==> src/rtl/wb_select_reg_pkg.sv <==
`default_nettype none
// ============================================================================
// Module      : wb_select_reg_pkg
// Description : Shared writeback-select state type and source-index names.
// Revision    : 1.0  initial release
// ============================================================================
package wb_select_reg_pkg;

    typedef enum logic [1:0] {
        IDLE     = 2'd0,
        WAIT_SRC = 2'd1,
        HOLD     = 2'd2
    } wb_state_t;

    localparam int unsigned SRC_ALU     = 0;
    localparam int unsigned SRC_DMEM    = 1;
    localparam int unsigned SRC_LUT_LSW = 2;
    localparam int unsigned SRC_LUT_MSW = 3;
    localparam int unsigned SRC_IMM     = 4;

endpackage
`default_nettype wire

==> src/rtl/wb_select_reg.sv <==
`default_nettype none
// ============================================================================
// Module      : wb_select_reg
// Description : Registered N-way writeback source select with valid/ready
//               output handshake and per-request source timeout.
// Revision    : 1.0  initial release
// ============================================================================
module wb_select_reg
    import wb_select_reg_pkg::*;
#(
    parameter int  W           = 8,
    parameter int  N           = 5,
    parameter int  DEFAULT_SRC = 0,
    parameter int  TIMEOUT     = 15,
    localparam int SEL_W       = (N > 1) ? $clog2(N) : 1
) (
    input  logic               Clk,
    input  logic               Reset,
    input  logic [N*W-1:0]     src_data,
    input  logic [N-1:0]       src_valid,
    input  logic [SEL_W-1:0]   sel,
    input  logic               req,
    input  logic               wb_ready,
    output logic [W-1:0]       dataOut,
    output logic               dataOut_valid,
    output logic               stall,
    output logic               sel_err,
    output logic               timeout
);

    localparam int                 c_CNT_W   = $clog2(TIMEOUT + 1);
    localparam logic [SEL_W:0]     c_N_EXT   = (SEL_W + 1)'(N);
    localparam logic [SEL_W-1:0]   c_DEF_SEL = SEL_W'(DEFAULT_SRC);
    localparam logic [c_CNT_W-1:0] c_TO_LAST = c_CNT_W'(TIMEOUT - 1);

    wb_state_t            r_state, w_state_nxt;
    logic [W-1:0]         r_data, w_data_nxt;
    logic [SEL_W-1:0]     r_sel_q, w_sel_q_nxt;
    logic [c_CNT_W-1:0]   r_cnt, w_cnt_nxt;
    logic                 r_sel_err, w_sel_err_nxt;
    logic                 r_timeout, w_timeout_nxt;

    logic [W-1:0]         w_src [N];
    logic                 w_sel_ok;
    logic [SEL_W-1:0]     w_eff_sel;
    logic                 w_stall;
    logic                 w_accept;

    genvar gi;
    generate
        for (gi = 0; gi < N; gi++) begin : g_unpack
            assign w_src[gi] = src_data[gi*W +: W];
        end
    endgenerate

    assign w_sel_ok  = ({1'b0, sel} < c_N_EXT);
    assign w_eff_sel = w_sel_ok ? sel : c_DEF_SEL;
    assign w_stall   = (r_state == WAIT_SRC) || ((r_state == HOLD) && !wb_ready);
    assign w_accept  = req && !w_stall;

    always_comb begin
        w_state_nxt   = r_state;
        w_data_nxt    = r_data;
        w_sel_q_nxt   = r_sel_q;
        w_cnt_nxt     = r_cnt;
        w_sel_err_nxt = 1'b0;
        w_timeout_nxt = r_timeout;

        // An accept from HOLD is the back-to-back case: no IDLE bubble.
        if (w_accept) begin
            w_sel_q_nxt   = w_eff_sel;
            w_sel_err_nxt = !w_sel_ok;
            w_timeout_nxt = 1'b0;
            w_cnt_nxt     = '0;
            if (src_valid[w_eff_sel]) begin
                w_data_nxt  = w_src[w_eff_sel];
                w_state_nxt = HOLD;
            end else begin
                w_state_nxt = WAIT_SRC;
            end
        end else begin
            case (r_state)
                WAIT_SRC: begin
                    if (src_valid[r_sel_q]) begin
                        w_data_nxt  = w_src[r_sel_q];
                        w_state_nxt = HOLD;
                    end else if (r_cnt == c_TO_LAST) begin
                        w_data_nxt    = '0;
                        w_timeout_nxt = 1'b1;
                        w_state_nxt   = HOLD;
                    end else if (r_cnt < c_TO_LAST) begin
                        w_cnt_nxt = r_cnt + 1'b1;
                    end
                end
                HOLD: begin
                    if (wb_ready) begin
                        w_state_nxt = IDLE;
                    end
                end
                default: ;
            endcase
        end
    end

    always_ff @(posedge Clk or posedge Reset) begin
        if (Reset) begin
            r_state   <= IDLE;
            r_data    <= '0;
            r_sel_q   <= c_DEF_SEL;
            r_cnt     <= '0;
            r_sel_err <= 1'b0;
            r_timeout <= 1'b0;
        end else begin
            r_state   <= w_state_nxt;
            r_data    <= w_data_nxt;
            r_sel_q   <= w_sel_q_nxt;
            r_cnt     <= w_cnt_nxt;
            r_sel_err <= w_sel_err_nxt;
            r_timeout <= w_timeout_nxt;
        end
    end

    assign dataOut       = r_data;
    assign dataOut_valid = (r_state == HOLD);
    assign stall         = w_stall;
    assign sel_err       = r_sel_err;
    assign timeout       = r_timeout;

endmodule
`default_nettype wire

==> config.mk <==
export PLATFORM = asap7
export DESIGN_NAME = wb_select_reg
export DESIGN_NICKNAME = d
export VERILOG_FILES = /design/src/rtl/wb_select_reg_pkg.sv /design/src/rtl/wb_select_reg.sv
export SDC_FILE = /design/constraint.sdc
export NUM_CORES = 1
export LEC_CHECK = 0
export BUFFER_PORTS_ARGS = -buffer_cell BUFx2_ASAP7_75t_R
export CORE_ASPECT_RATIO = 0.5
export CORE_UTILIZATION = 31
export CORNER = BC
export DETAILED_ROUTE_END_ITERATION = 10
export GPL_TIMING_DRIVEN = 1
export HOLD_SLACK_MARGIN = 3.0
export PLACE_DENSITY = 0.56
export REMOVE_ABC_BUFFERS = 1
export SKIP_LAST_GASP = 1
export SYNTH_ARGS = -nofsm -noshare
export SYNTH_HDL_FRONTEND = slang
export SYNTH_SLANG_ARGS = --single-unit
export TNS_END_PERCENT = 5
==> constraint.sdc <==
# times in ps, capacitances in fF
create_clock -name Clk -period 326 [get_ports Clk]
set_clock_uncertainty 5 [all_clocks]
set_input_delay 65.2 -clock Clk [delete_from_list [all_inputs] [get_ports Clk]]
set_output_delay 65.2 -clock Clk [all_outputs]
set_load 2 [all_outputs]
* Word-level counts from Yosys, hierarchy flattened
Index checks and enable logic that the tools add are counted.
** Storage, ports and cells
- Register bits :: 19
- RAM bits :: 0
- Memory bits (read-only) :: 0
- Memories :: 0
- Output and inout bits :: 12
- Input bits :: 52
- Latch bits :: 0
- Word-level logic and storage cells :: 70
** Operators by class
- Multipliers :: 0
- Bitwise gates (word level) :: 2
- Shift-type cells :: 0
- Magnitude comparators :: 6
- Equality and inequality tests :: 8
- Add/sub/neg operators :: 1
- Reductions and logical operators :: 15
- Div/mod/pow operators :: 0
- Muxes and demuxes :: 32
** Operators with widths (number)
- 2-to-1 mux 8 bit :: 9
- binary-select mux 8 bit (select 3 bit) :: 2
- 2-to-1 mux 4 bit :: 5
- 2-to-1 mux 2 bit :: 5
- AND reduction 3 bit :: 3
- >= comparator 4 bit, second input constant :: 2
- less-than comparator 3 x 4 -> 1 bit, second input constant :: 2
- NOT 3 -> 4 bit :: 2
- 2-to-1 mux 1 bit :: 7
- binary-select mux 1 bit (select 3 bit) :: 2
- nonzero test 2 bit :: 3
- nonzero test 3 bit :: 2
- adder 4 x 1 -> 4 bit, second input constant :: 1
- equality test 4 bit, second input constant :: 1
- less-than comparator 4 bit, second input constant :: 1
- != test 2 bit, second input constant :: 2
- != test 4 x 2 -> 1 bit, second input constant :: 1
- case mux 2 bit (2 select lines) :: 1
- AND reduction 4 bit :: 1
- logical NOT 1 bit :: 3
- less-than comparator 3 bit, second input constant :: 1
- 2-to-1 mux 3 bit :: 1
- != test 3 x 2 -> 1 bit, second input constant :: 1
- equality test 2 x 1 -> 1 bit, second input constant :: 1
- 4 further kinds :: 5

* Depth between registers and ports, before layout
Gate-level depths: netlist of run 1.
- Word-level depth :: 8
- Gate-level depth with buffers :: 9
- Mapped depth without buffers :: 7

* Least setup slack after synthesis of run 1
Ideal clock, no wire load.
- Path kind :: input -> register
- Start point :: input port sel[0]
- End point :: register r_data[7] (netlist: dataOut[7])
- Path slack :: 91.0 ps
- Data arrival time :: 215.5 ps
- Buffers on the path :: 2
- Required time :: 306.5 ps
- Stages :: 9
- Setup time :: 14.5 ps
- Path through :: INVx3 > AND3x1 > BUFx6f > NAND2x2 > OA211x2 > OAI22x1 > BUFx6f > OR4x1 > AND2x4
** On the way
- Longest elaborated chain between the ends :: 8
** Ends and longest elaborated chain
- start: declaration :: RTL line wb_select_reg.sv:21 : input logic [SEL_W-1:0] sel,
- less-than comparator 3 bit :: RTL line wb_select_reg.sv:56 : assign w_sel_ok = ({1'b0, sel} < c_N_EXT);
- 2-to-1 mux 3 bit (*) :: RTL line wb_select_reg.sv:57 : assign w_eff_sel = w_sel_ok ? sel : c_DEF_SEL;
- NOT 3 -> 4 bit (not written as such) :: RTL line wb_select_reg.sv:76 : w_data_nxt = w_src[w_eff_sel];
- binary-select mux 8 bit (select 3 bit) :: RTL line wb_select_reg.sv:76
- 2-to-1 mux 8 bit (not written as such) (2 in a row) :: RTL line wb_select_reg.sv:76
- 2-to-1 mux 8 bit :: RTL line wb_select_reg.sv:75 : if (src_valid[w_eff_sel]) begin
- 2-to-1 mux 8 bit :: RTL line wb_select_reg.sv:70 : if (w_accept) begin
- end signal: assignment :: RTL line wb_select_reg.sv:115 : r_data <= w_data_nxt;
- end: declaration :: RTL line wb_select_reg.sv:37 : logic [W-1:0] r_data, w_data_nxt;
Every way passes the cells marked *; elsewhere a longest branch is shown, timed or not. The select of a mux whose other input is x is not followed.
A chain may end at the register's enable or synchronous reset.

* Final worst setup path of run 1
- Start point :: register r_sel_q[0]
- End point :: register r_data[5] (netlist: dataOut[5])
** On the way
- Longest elaborated chain between the ends :: 7
** Ends and longest elaborated chain
- start: declaration :: RTL line wb_select_reg.sv:38 : logic [SEL_W-1:0] r_sel_q, w_sel_q_nxt;
- start signal: assignment :: RTL line wb_select_reg.sv:109 : r_sel_q <= c_DEF_SEL;
- start signal: assignment :: RTL line wb_select_reg.sv:116 : r_sel_q <= w_sel_q_nxt;
- NOT 3 -> 4 bit (not written as such) :: RTL line wb_select_reg.sv:85 : w_data_nxt = w_src[r_sel_q];
- binary-select mux 8 bit (select 3 bit) :: RTL line wb_select_reg.sv:85
- 2-to-1 mux 8 bit (not written as such) (2 in a row) :: RTL line wb_select_reg.sv:85
- 2-to-1 mux 8 bit :: RTL line wb_select_reg.sv:84 : if (src_valid[r_sel_q]) begin
- 2-to-1 mux 8 bit :: RTL line wb_select_reg.sv:82 : case (r_state)
- 2-to-1 mux 8 bit :: RTL line wb_select_reg.sv:70
Parallel ways exist; a longest one is shown, timed or not. The select of a mux whose other input is x is not followed.

==> impl_metrics.tcl, run 1 <==
set metrics [dict create \
    path_max_fanout 14 \
    synth.distinct_cells 34 \
    ys_ff_latch 19 \
    num_vias 2666 \
    r2r-end "dataOut[5]" \
    die_area_um2 137 \
    cts_hold_buffers 0 \
    peakVddDrop_mv 3.27 \
    drcViolationCount 0 \
    pre_cts_ws_ps 25.2 \
    synthFlopType "DFFASRHQNx1" \
    drive_above_1_share 0.502 \
    max_slew.worst_pin.slew_ps 121 \
    antenna_cells 0 \
    timing.hold.ws_ps 34.7 \
    cts_setup_buffers 0 \
    start_util 0.326 \
    cts.htree.levels 1 \
    final_nets 376 \
    fillers 483 \
    whs_path_depth 1 \
    crit_top_cell "BUFx3" \
    fin_util 0.403 \
    fmax_mhz 3690 \
    globalRouteTotalUtil 0.0691 \
    rrSetupSlack_ps 55 \
    grt_first_pass_wirelength_um 1220 \
    setup_slack_ps 55.2 \
    synthCells 243 \
    hold_end "timeout" \
    rows 24 \
    drv_cap 0 \
    critPathSlowestCell "OA211x2" \
    path_class "register to register" \
    grt_pass1_vias 2437 \
    hp-start "timeout" \
    syn_area_um2 28.5 \
    period_minus_slack_ps 271 \
    cts.sinks 19 \
    crit_path_end_kind "register" \
    ys_seq_area_frac 0.253 \
    finalSetupViolations 0 \
    insertion_delay_ps 38 \
    portBuffers 63 \
    path_clk_slew_ps 16 \
    power_density_mw_per_mm2 19300 \
    leakage_uw 0.0204 \
    drv_slew 0 \
    worstReg2RegStart "r_sel_q[0]" \
    max_slew_margin 0.623 \
    firstDrtPassIters 3 \
    wirelength_um 796 \
    async_flop_share 1.00 \
    syn_to_final_growth_pct 23.5 \
    antenna_left 0 \
    hpwl_um 634 \
    cp-start-kind "register" \
    status "complete, no violations" \
    fin_crit_sh 0.831 \
    viasPerCell 7.19 \
    grt_overflow_total 0 \
    rr_worst_depth 9 \
    crit_arrival_ps 292 \
    cp.required_ps 347 \
    cp_cell_sequence "BUFx3 -> INVx1 -> OA211x2 -> NOR2x1 -> AO21x1 -> OAI22x1 -> BUFx3 -> NAND2x1 -> AND2x2" \
    syn_area_per_cell_um2 0.117 \
    cts_buffer_depth 2 \
    max_stage_delay_ps 44 \
    drt_iter0_drc 42 \
    pin_count 64 \
    grt_max_degree 20 \
    die_y_um 8.78 \
    cts_root_buf "BUFx4" \
    drt-wirelength-per-cell_um 2.15 \
    rsz0062_at_grt "no" \
    core_um2 87.5 \
    tns_ps 0 \
    hold_path_class "register to register" \
    ys_warn_count 1 \
    hold_viol_final 0 \
    ctsResizeCount 0 \
    cts_tree "done" \
    cts_buffers 3 \
    dieWidth_um 15.6 \
    place.gp.congestion 0.549 \
    power_uw 678 \
]
## layout by cell type (no fill, tap or decap), types with 2 or more instances in the layout
cell type,n
OR3x1,4
BUFx2,64
OAI22x1,3
BUFx3,8
NOR2x1,4
AND3x1,11
OA211x2,21
OA21x2,2
NAND2x1,11
OR2x2,10
BUFx4,3
INVx3,2
AND2x4,3
AND2x2,41
AO21x1,38
DFFASRHQNx1,19
AO221x1,9
OAI21x1,2
INVx1,20
TIEHIx1,19
AO22x1,8
OR4x1,9
## kinds of logic after synthesis
kind of cell              synth area share
and+or+nand+nor                      0.328
DFF                                  0.253
other                              0.00153
buffers and inverters               0.0787
xor gates and xnor gates            0.0112
AOI/OAI and AO/OA                    0.328
## final cells by class
cell class,count,area (µm²),share of cell area
inverter,23,1.08,0.0306
timing repair buffer,71,5.29,0.150
tie,19,0.831,0.0236
tap,48,1.40,0.0398
sequential,19,7.20,0.205
multi-input combinational,187,19.0,0.540
clock buffer,4,0.379,0.0108
## report_power, final
part	switching (µW)	internal, µW	total [µW]	leakage, µW
clock	27.3	26.1	53.3	0.000272
sequential	37.6	128	166	0.00213
combinational	212	247	459	0.0180
total	276	401	678	0.0204
## cell usage after synthesis, types with 6 or more instances
master / n / share of area
AND2x2: 41 / 0.13
AO21x1: 38 / 0.12
OA211x2: 21 / 0.086
INVx1: 20 / 0.031
DFFASRHQNx1: 19 / 0.25
AND3x1: 11 / 0.034
NAND2x1: 11 / 0.034
OR2x2: 10 / 0.031
AO221x1: 9 / 0.046
OR4x1: 9 / 0.032
AO22x1: 8 / 0.037
BUFx2: 6 / 0.015
## worst max path at each step
stage,slack [ps],from,endpoint,cells past startpoint
finish,55,r_sel_q[0],dataOut[5],9
detailed placement,25,sel[0],dataOut[5],9
global placement,31,sel[0],dataOut[5],9
floorplan,44,r_sel_q[1],r_cnt[2],7
global route,48,r_sel_q[0],dataOut[5],9
CTS,57,r_sel_q[0],dataOut[5],9
## metrics by stage
stage	cells	cell area, µm²
floorplan	248	28.1
global placement	367	34.8
detailed placement	367	34.8
CTS	371	35.2
global route	371	35.2
finish	371	35.2
## metal layers
| layer | wire, µm | track usage | vias to the layer above |
|---|---|---|---|
| M1 | - | - | 1007 |
| M2 | 327 | 0.161 | 1437 |
| M3 | 364 | 0.134 | 168 |
| M4 | 62 | 0.0161 | 54 |
| M5 | 42 | 0.0245 | 0 |
| M6 | 0 | 0 | 0 |
| M7 | 0 | 0 | - |
## state kept, by name, indices dropped and copies added, names as in the netlist
name	cells
timeout	1
sel_err	1
r_state	2
r_cnt	4
dataOut	8
r_sel_q	3
## critical path: cells and delay by family (launching register included)
family	cells	cell delay (ps)
AOI/OAI and AO/OA	3	92
buffers and inverters	3	80
DFF	1	40
and+or+nand+nor	3	36
(Power assumes the default switching activity.)
==> run 2, diff against run 1 <==
--- a/config.mk
+++ b/config.mk
@@ -12,7 +12,7 @@
 export DETAILED_ROUTE_END_ITERATION = 10
 export GPL_TIMING_DRIVEN = 1
 export HOLD_SLACK_MARGIN = 3.0
-export PLACE_DENSITY = 0.56
+export PLACE_DENSITY = 0.58
 export REMOVE_ABC_BUFFERS = 1
 export SKIP_LAST_GASP = 1
 export SYNTH_ARGS = -nofsm -noshare
==> constraint.sdc (replaced) <==
# times in ps, capacitances in fF
create_clock -name Clk -period 242 [get_ports Clk]
set_clock_uncertainty 5 [all_clocks]
set_input_delay 48.4 -clock Clk [delete_from_list [all_inputs] [get_ports Clk]]
set_output_delay 48.4 -clock Clk [all_outputs]
set_load 2 [all_outputs]
==> impl_metrics.tcl, run 2 (synthesis gave the netlist of run 1 again) <==
set metrics [dict create \
    timing.hold.ws_ps 27.0 \
    antenna_cells 0 \
    cts.sinks 19 \
    whs_path_depth 3 \
    rows 24 \
    die_area_um2 137 \
    num_vias 2694 \
    rr_worst_depth 7 \
    pin_count 64 \
    grt_max_degree 20 \
    dieWidth_um 15.6 \
    fmax_mhz 4320 \
    cp.required_ps 263 \
    grt_overflow_total 0 \
    crit_path_end_kind "register" \
    cts_tree "done" \
    drcViolationCount 0 \
    hp-start "req" \
    drt-wirelength-per-cell_um 2.02 \
    fin_crit_sh 0.957 \
    cts_setup_buffers 0 \
    drt_iter0_drc 56 \
    max_slew.worst_pin.slew_ps 118 \
    finalSetupViolations 0 \
    path_class "register to register" \
    drv_slew 0 \
    viasPerCell 7.07 \
    path_max_fanout 8 \
    firstDrtPassIters 4 \
    tns_ps 0 \
    drv_cap 0 \
    cts_root_buf "BUFx4" \
    largest_reg_flops 8 \
    path_clk_slew_ps 16 \
    portBuffers 63 \
    start_util 0.326 \
    max_slew_margin 0.630 \
    hpwl_um 625 \
    cts.htree.levels 1 \
    die_y_um 8.78 \
    syn_to_final_growth_pct 26.9 \
    status "complete, no violations" \
    rrSetupSlack_ps 10 \
    hold_end "r_state[1]" \
    ctsResizeCount 0 \
    grt_pass1_vias 2528 \
    setup_slack_ps 10.3 \
    wirelength_um 771 \
    hold_viol_final 0 \
    final_common_cell "BUFx2" \
    grt_first_pass_wirelength_um 1220 \
    core_um2 87.5 \
    fin_util 0.414 \
    worstReg2RegStart "r_sel_q[1]" \
    hold_path_class "input pin to register" \
    fillers 503 \
    drive_above_1_share 0.517 \
    r2r-end "r_cnt[2]" \
    crit_arrival_ps 253 \
    cts_buffer_depth 2 \
    cts_hold_buffers 0 \
    rsz0062_at_grt "no" \
    cts_buffers 3 \
    leakage_uw 0.0213 \
    period_minus_slack_ps 232 \
    pre_cts_ws_ps 7.36 \
    globalRouteTotalUtil 0.0688 \
    cp-start-kind "register" \
    final_nets 386 \
    insertion_delay_ps 38 \
    place.gp.congestion 0.576 \
    peakVddDrop_mv 4.88 \
    antenna_left 0 \
    power_density_mw_per_mm2 25800 \
    final_cell_mix "BUFx2 (64), AND2x2 (41), AO21x1 (38), OA211x2 (21), INVx1 (20)" \
]
-- run 2: cell types whose count changed in the layout (fill, tap and decap cells not counted), sizes merged --
cell and delta:
BUF +10
-- run 2: worst max-delay path by stage --
stage	start	to	slack, ps	depth (start not counted)
5_1_grt	r_sel_q[1]	r_cnt[2]	7	7
3_3_place_gp	sel[0]	dataOut[2]	10	10
4_1_cts	r_sel_q[1]	r_cnt[2]	13	7
6_report	r_sel_q[1]	r_cnt[2]	10	7
2_1_floorplan	r_sel_q[1]	r_cnt[2]	-40	7
3_5_place_dp	sel[0]	dataOut[4]	7	10
-- run 2: cell type report --
class / count / area [µm²] / area share
Timing Repair Buffer: 81 / 6.28 / 0.174
Tap cell: 48 / 1.40 / 0.0387
Clock buffer: 4 / 0.379 / 0.0105
Sequential cell: 19 / 7.20 / 0.199
Inverter: 23 / 1.08 / 0.0298
Multi-Input combinational cell: 187 / 19.0 / 0.526
Tie cell: 19 / 0.831 / 0.0230
-- run 2: stage by stage --
step	cell area, µm²	std cells	total power, µW
floorplan	28.1	248	698
finish	36.2	381	934
global route	36.2	381	970
detailed placement	35.8	377	866
global placement	35.8	377	861
CTS	36.2	381	937
-- run 2: worst max-delay path, cell delays in order, from the launching register on --
cell and delay (ps):
DFFASRHQNx1 63, NAND2x1 18, OA211x2 24, OA31x2 25, NAND3x1 13, OR3x2 30, XOR2x2 25, AND2x2 14
-- run 2: per-layer routing --
metal,wire [µm],vias to the layer above,track usage
M1,-,1027,-
M2,322,1424,0.166
M3,332,192,0.127
M4,71,51,0.0146
M5,45,0,0.0270
M6,0,0,0
M7,0,-,0
-- run 2: report_power, final --
group	total (µW)	switching (µW)	internal (µW)
combinational	642	290	352
clock	70.9	35.8	35.1
sequential	222	49.2	172
==> run 3, diff against run 2 <==
--- a/config.mk
+++ b/config.mk
@@ -5,6 +5,7 @@
 export SDC_FILE = /design/constraint.sdc
 export NUM_CORES = 1
 export LEC_CHECK = 0
+export ABC_AREA = 1
 export BUFFER_PORTS_ARGS = -buffer_cell BUFx2_ASAP7_75t_R
 export CORE_ASPECT_RATIO = 0.5
 export CORE_UTILIZATION = 31
@@ -12,7 +13,7 @@
 export DETAILED_ROUTE_END_ITERATION = 10
 export GPL_TIMING_DRIVEN = 1
 export HOLD_SLACK_MARGIN = 3.0
-export PLACE_DENSITY = 0.58
+export PLACE_DENSITY = 0.57
 export REMOVE_ABC_BUFFERS = 1
 export SKIP_LAST_GASP = 1
 export SYNTH_ARGS = -nofsm -noshare
==> impl_metrics.tcl, run 3 <==
set metrics [dict create \
    synth_top_area_share 0.189 \
    max_slew.worst_pin.slew_ps 125 \
    dpl-instance-area_um2 45.1 \
    largest_reg_flops 8 \
    rsz0062_at_grt "no" \
    path_class "register to output pin" \
    grt_overflow_total 0 \
    hpwl_um 699 \
    cts_hold_buffers 0 \
    cts_buffers 3 \
    m2_usage 0.164 \
    finalSetupViolations 0 \
    ys_seq_area_frac 0.189 \
    antenna_left 0 \
    fin_area_um2 45.7 \
    yosysMostFrequentCell "NOR2x1" \
    path_clk_slew_ps 17 \
    wirelength_um 834 \
    antenna_cells 0 \
    grt_max_degree 20 \
    cp-start-kind "register" \
    clkPwrFrac 0.059 \
    seq_power_share 0.195 \
    syn_to_final_growth_pct 20.2 \
    setup_slack_ps 10.7 \
    p_sw_uw 645 \
    crit_path_end_kind "output pin" \
    cts.htree.levels 1 \
    drcViolationCount 0 \
    synthCells 354 \
    cts_tree "done" \
    die_y_um 9.83 \
    grt_util_m4 0.0121 \
    peakVddDrop_mv 5.87 \
    firstDrtPassIters 3 \
    cp.required_ps 189 \
    status "complete, no violations" \
    p_int_uw 585 \
    drt-wirelength-per-cell_um 1.67 \
    synth_top_area_cell "DFFASRHQNx1" \
    pre_cts_ws_ps 17.8 \
    grt_pass1_vias 2828 \
    place.gp.congestion 0.560 \
    max_slew_margin 0.608 \
    final_common_cell "NOR2x1" \
    cts_buffer_depth 2 \
    pin_count 64 \
    leakage_uw 0.0244 \
    ys_ff_latch 19 \
    cts_root_buf "BUFx4" \
    synthFlopType "DFFASRHQNx1" \
    core_um2 118 \
    grt_use_m3 0.101 \
    async_flop_share 1.00 \
    syn_area_um2 38.1 \
    drv_slew 0 \
    num_vias 3017 \
    power_frac_comb 0.746 \
    hold_viol_final 0 \
    dieWidth_um 17.7 \
    fillers 644 \
    fin_crit_sh 0.956 \
    fmax_mhz 4320 \
    grt_first_pass_wirelength_um 1360 \
    ys_warn_count 1 \
    drive_above_1_share 0.262 \
    viasPerCell 6.05 \
    start_util 0.323 \
    wl_m3_um 345 \
    crit_arrival_ps 178 \
    drv_cap 0 \
    final_nets 496 \
    synth_commonest_cells "NOR2x1 (73), INVx1 (52), NAND2x1 (51), AOI21x1 (40), OAI21x1 (38)" \
    power_density_mw_per_mm2 26900 \
    sw_frac_of_total 0.524 \
    drt_iter0_drc 36 \
    grt-busiest-layer "M2" \
    globalRouteTotalUtil 0.0606 \
    die_area_um2 174 \
    path_max_fanout 9 \
    final_cell_mix "NOR2x1 (73), BUFx2 (64), INVx1 (52), NAND2x1 (51), AOI21x1 (40)" \
    synth.distinct_cells 27 \
    ys_top_cells_by_area "DFFASRHQNx1 (19%), NOR2x1 (17%), AOI21x1 (12%)" \
    portBuffers 63 \
    wl_m4_um 53 \
    hold_path_class "input pin to register" \
    period_minus_slack_ps 231 \
    rows 28 \
    insertion_delay_ps 39 \
    cts.sinks 19 \
    syn_area_per_cell_um2 0.107 \
    wl_m2_um 392 \
]
[run 3: cell types whose count changed in the layout (fill, tap and decap cells not counted), sizes merged, moves of 9 or more]
cell and change:
NOR2 +69, INV +36, AO221 -9, NOR3 +10, OA211 -20, AOI21 +39, OAI21 +36, AO21 -24
NAND2 +44, AND2 -33
[run 3: worst paths after layout]
check                      slack [ps]  cells past startpoint  startpoint    endpoint
max                                11                      5  r_state[0]       stall
min                                28                      2      sel[1]     sel_err
max reg2reg                        14                     10  r_state[1]  dataOut[6]
min reg2reg                        43                      3  dataOut[7]  dataOut[7]
max in group asynchronous         179                      2       Reset    r_cnt[1]
min in group asynchronous          34                      2       Reset  dataOut[5]
[run 3: through the flow]
step	hold slack (ps)	setup TNS [ps]	power, µW	std cells	utilization
2_1_floorplan	43.1	-514	978	359	-
3_3_place_gp	43.0	0	1150	493	0.383
3_5_place_dp	43.1	0	1150	493	0.383
4_1_cts	27.6	0	1240	499	0.388
5_1_grt	27.2	0	1290	499	0.388
6_report	28.0	0	1230	499	0.388
[run 3: repair_timing]
item	4_1_cts	5_1_grt
gates resized for setup	1	0
setup buffers	2	0
endpoints found under the setup margin	1	0
[run 3: layer usage]
metal / share of wire / vias up
M6: 0 / 0
M5: 0.050 / 0
M3: 0.41 / 124
M7: 0 / -
M4: 0.064 / 42
M1: - / 1265
M2: 0.47 / 1586
[run 3: layout make-up]
cell class / instances / area [µm²] / area share
clock buffers: 4 / 0.379 / 0.00829
inverters: 59 / 2.74 / 0.0599
multi-input cells: 262 / 26.8 / 0.585
flip-flops and latches: 19 / 7.20 / 0.158
well taps: 56 / 1.63 / 0.0357
tie cells: 19 / 0.831 / 0.0182
repair buffers: 80 / 6.17 / 0.135
[run 3: kinds of logic (layout without fill, tap and decap cells)]
group                     Yosys count  in the layout  synth area share
buffers and inverters              72            143             0.106
and+or+nand+nor                   165            165             0.415
other                               1             19           0.00115
AOI/OAI and AO/OA                  95             95             0.280
DFF                                19             19             0.189
xor gates and xnor gates            2              2           0.00843
[run 3: power by group through the flow]
| stage | logic (µW) | clock network (µW) | registers, µW |
|---|---|---|---|
| after detailed placement | 909 | 0 | 243 |
| final | 918 | 73.1 | 240 |
| after global routing | 964 | 78.4 | 243 |
| after floorplan | 721 | 0 | 257 |
| after CTS | 924 | 74.8 | 240 |
| after global placement | 907 | 0 | 243 |
[run 3: critical path: stages, from the launching register on]
cell and delay, ps:
DFFASRHQNx1 54, INVx3 11, NAND2x2 13, OAI21x1 13
BUFx4f 21, BUFx2 21
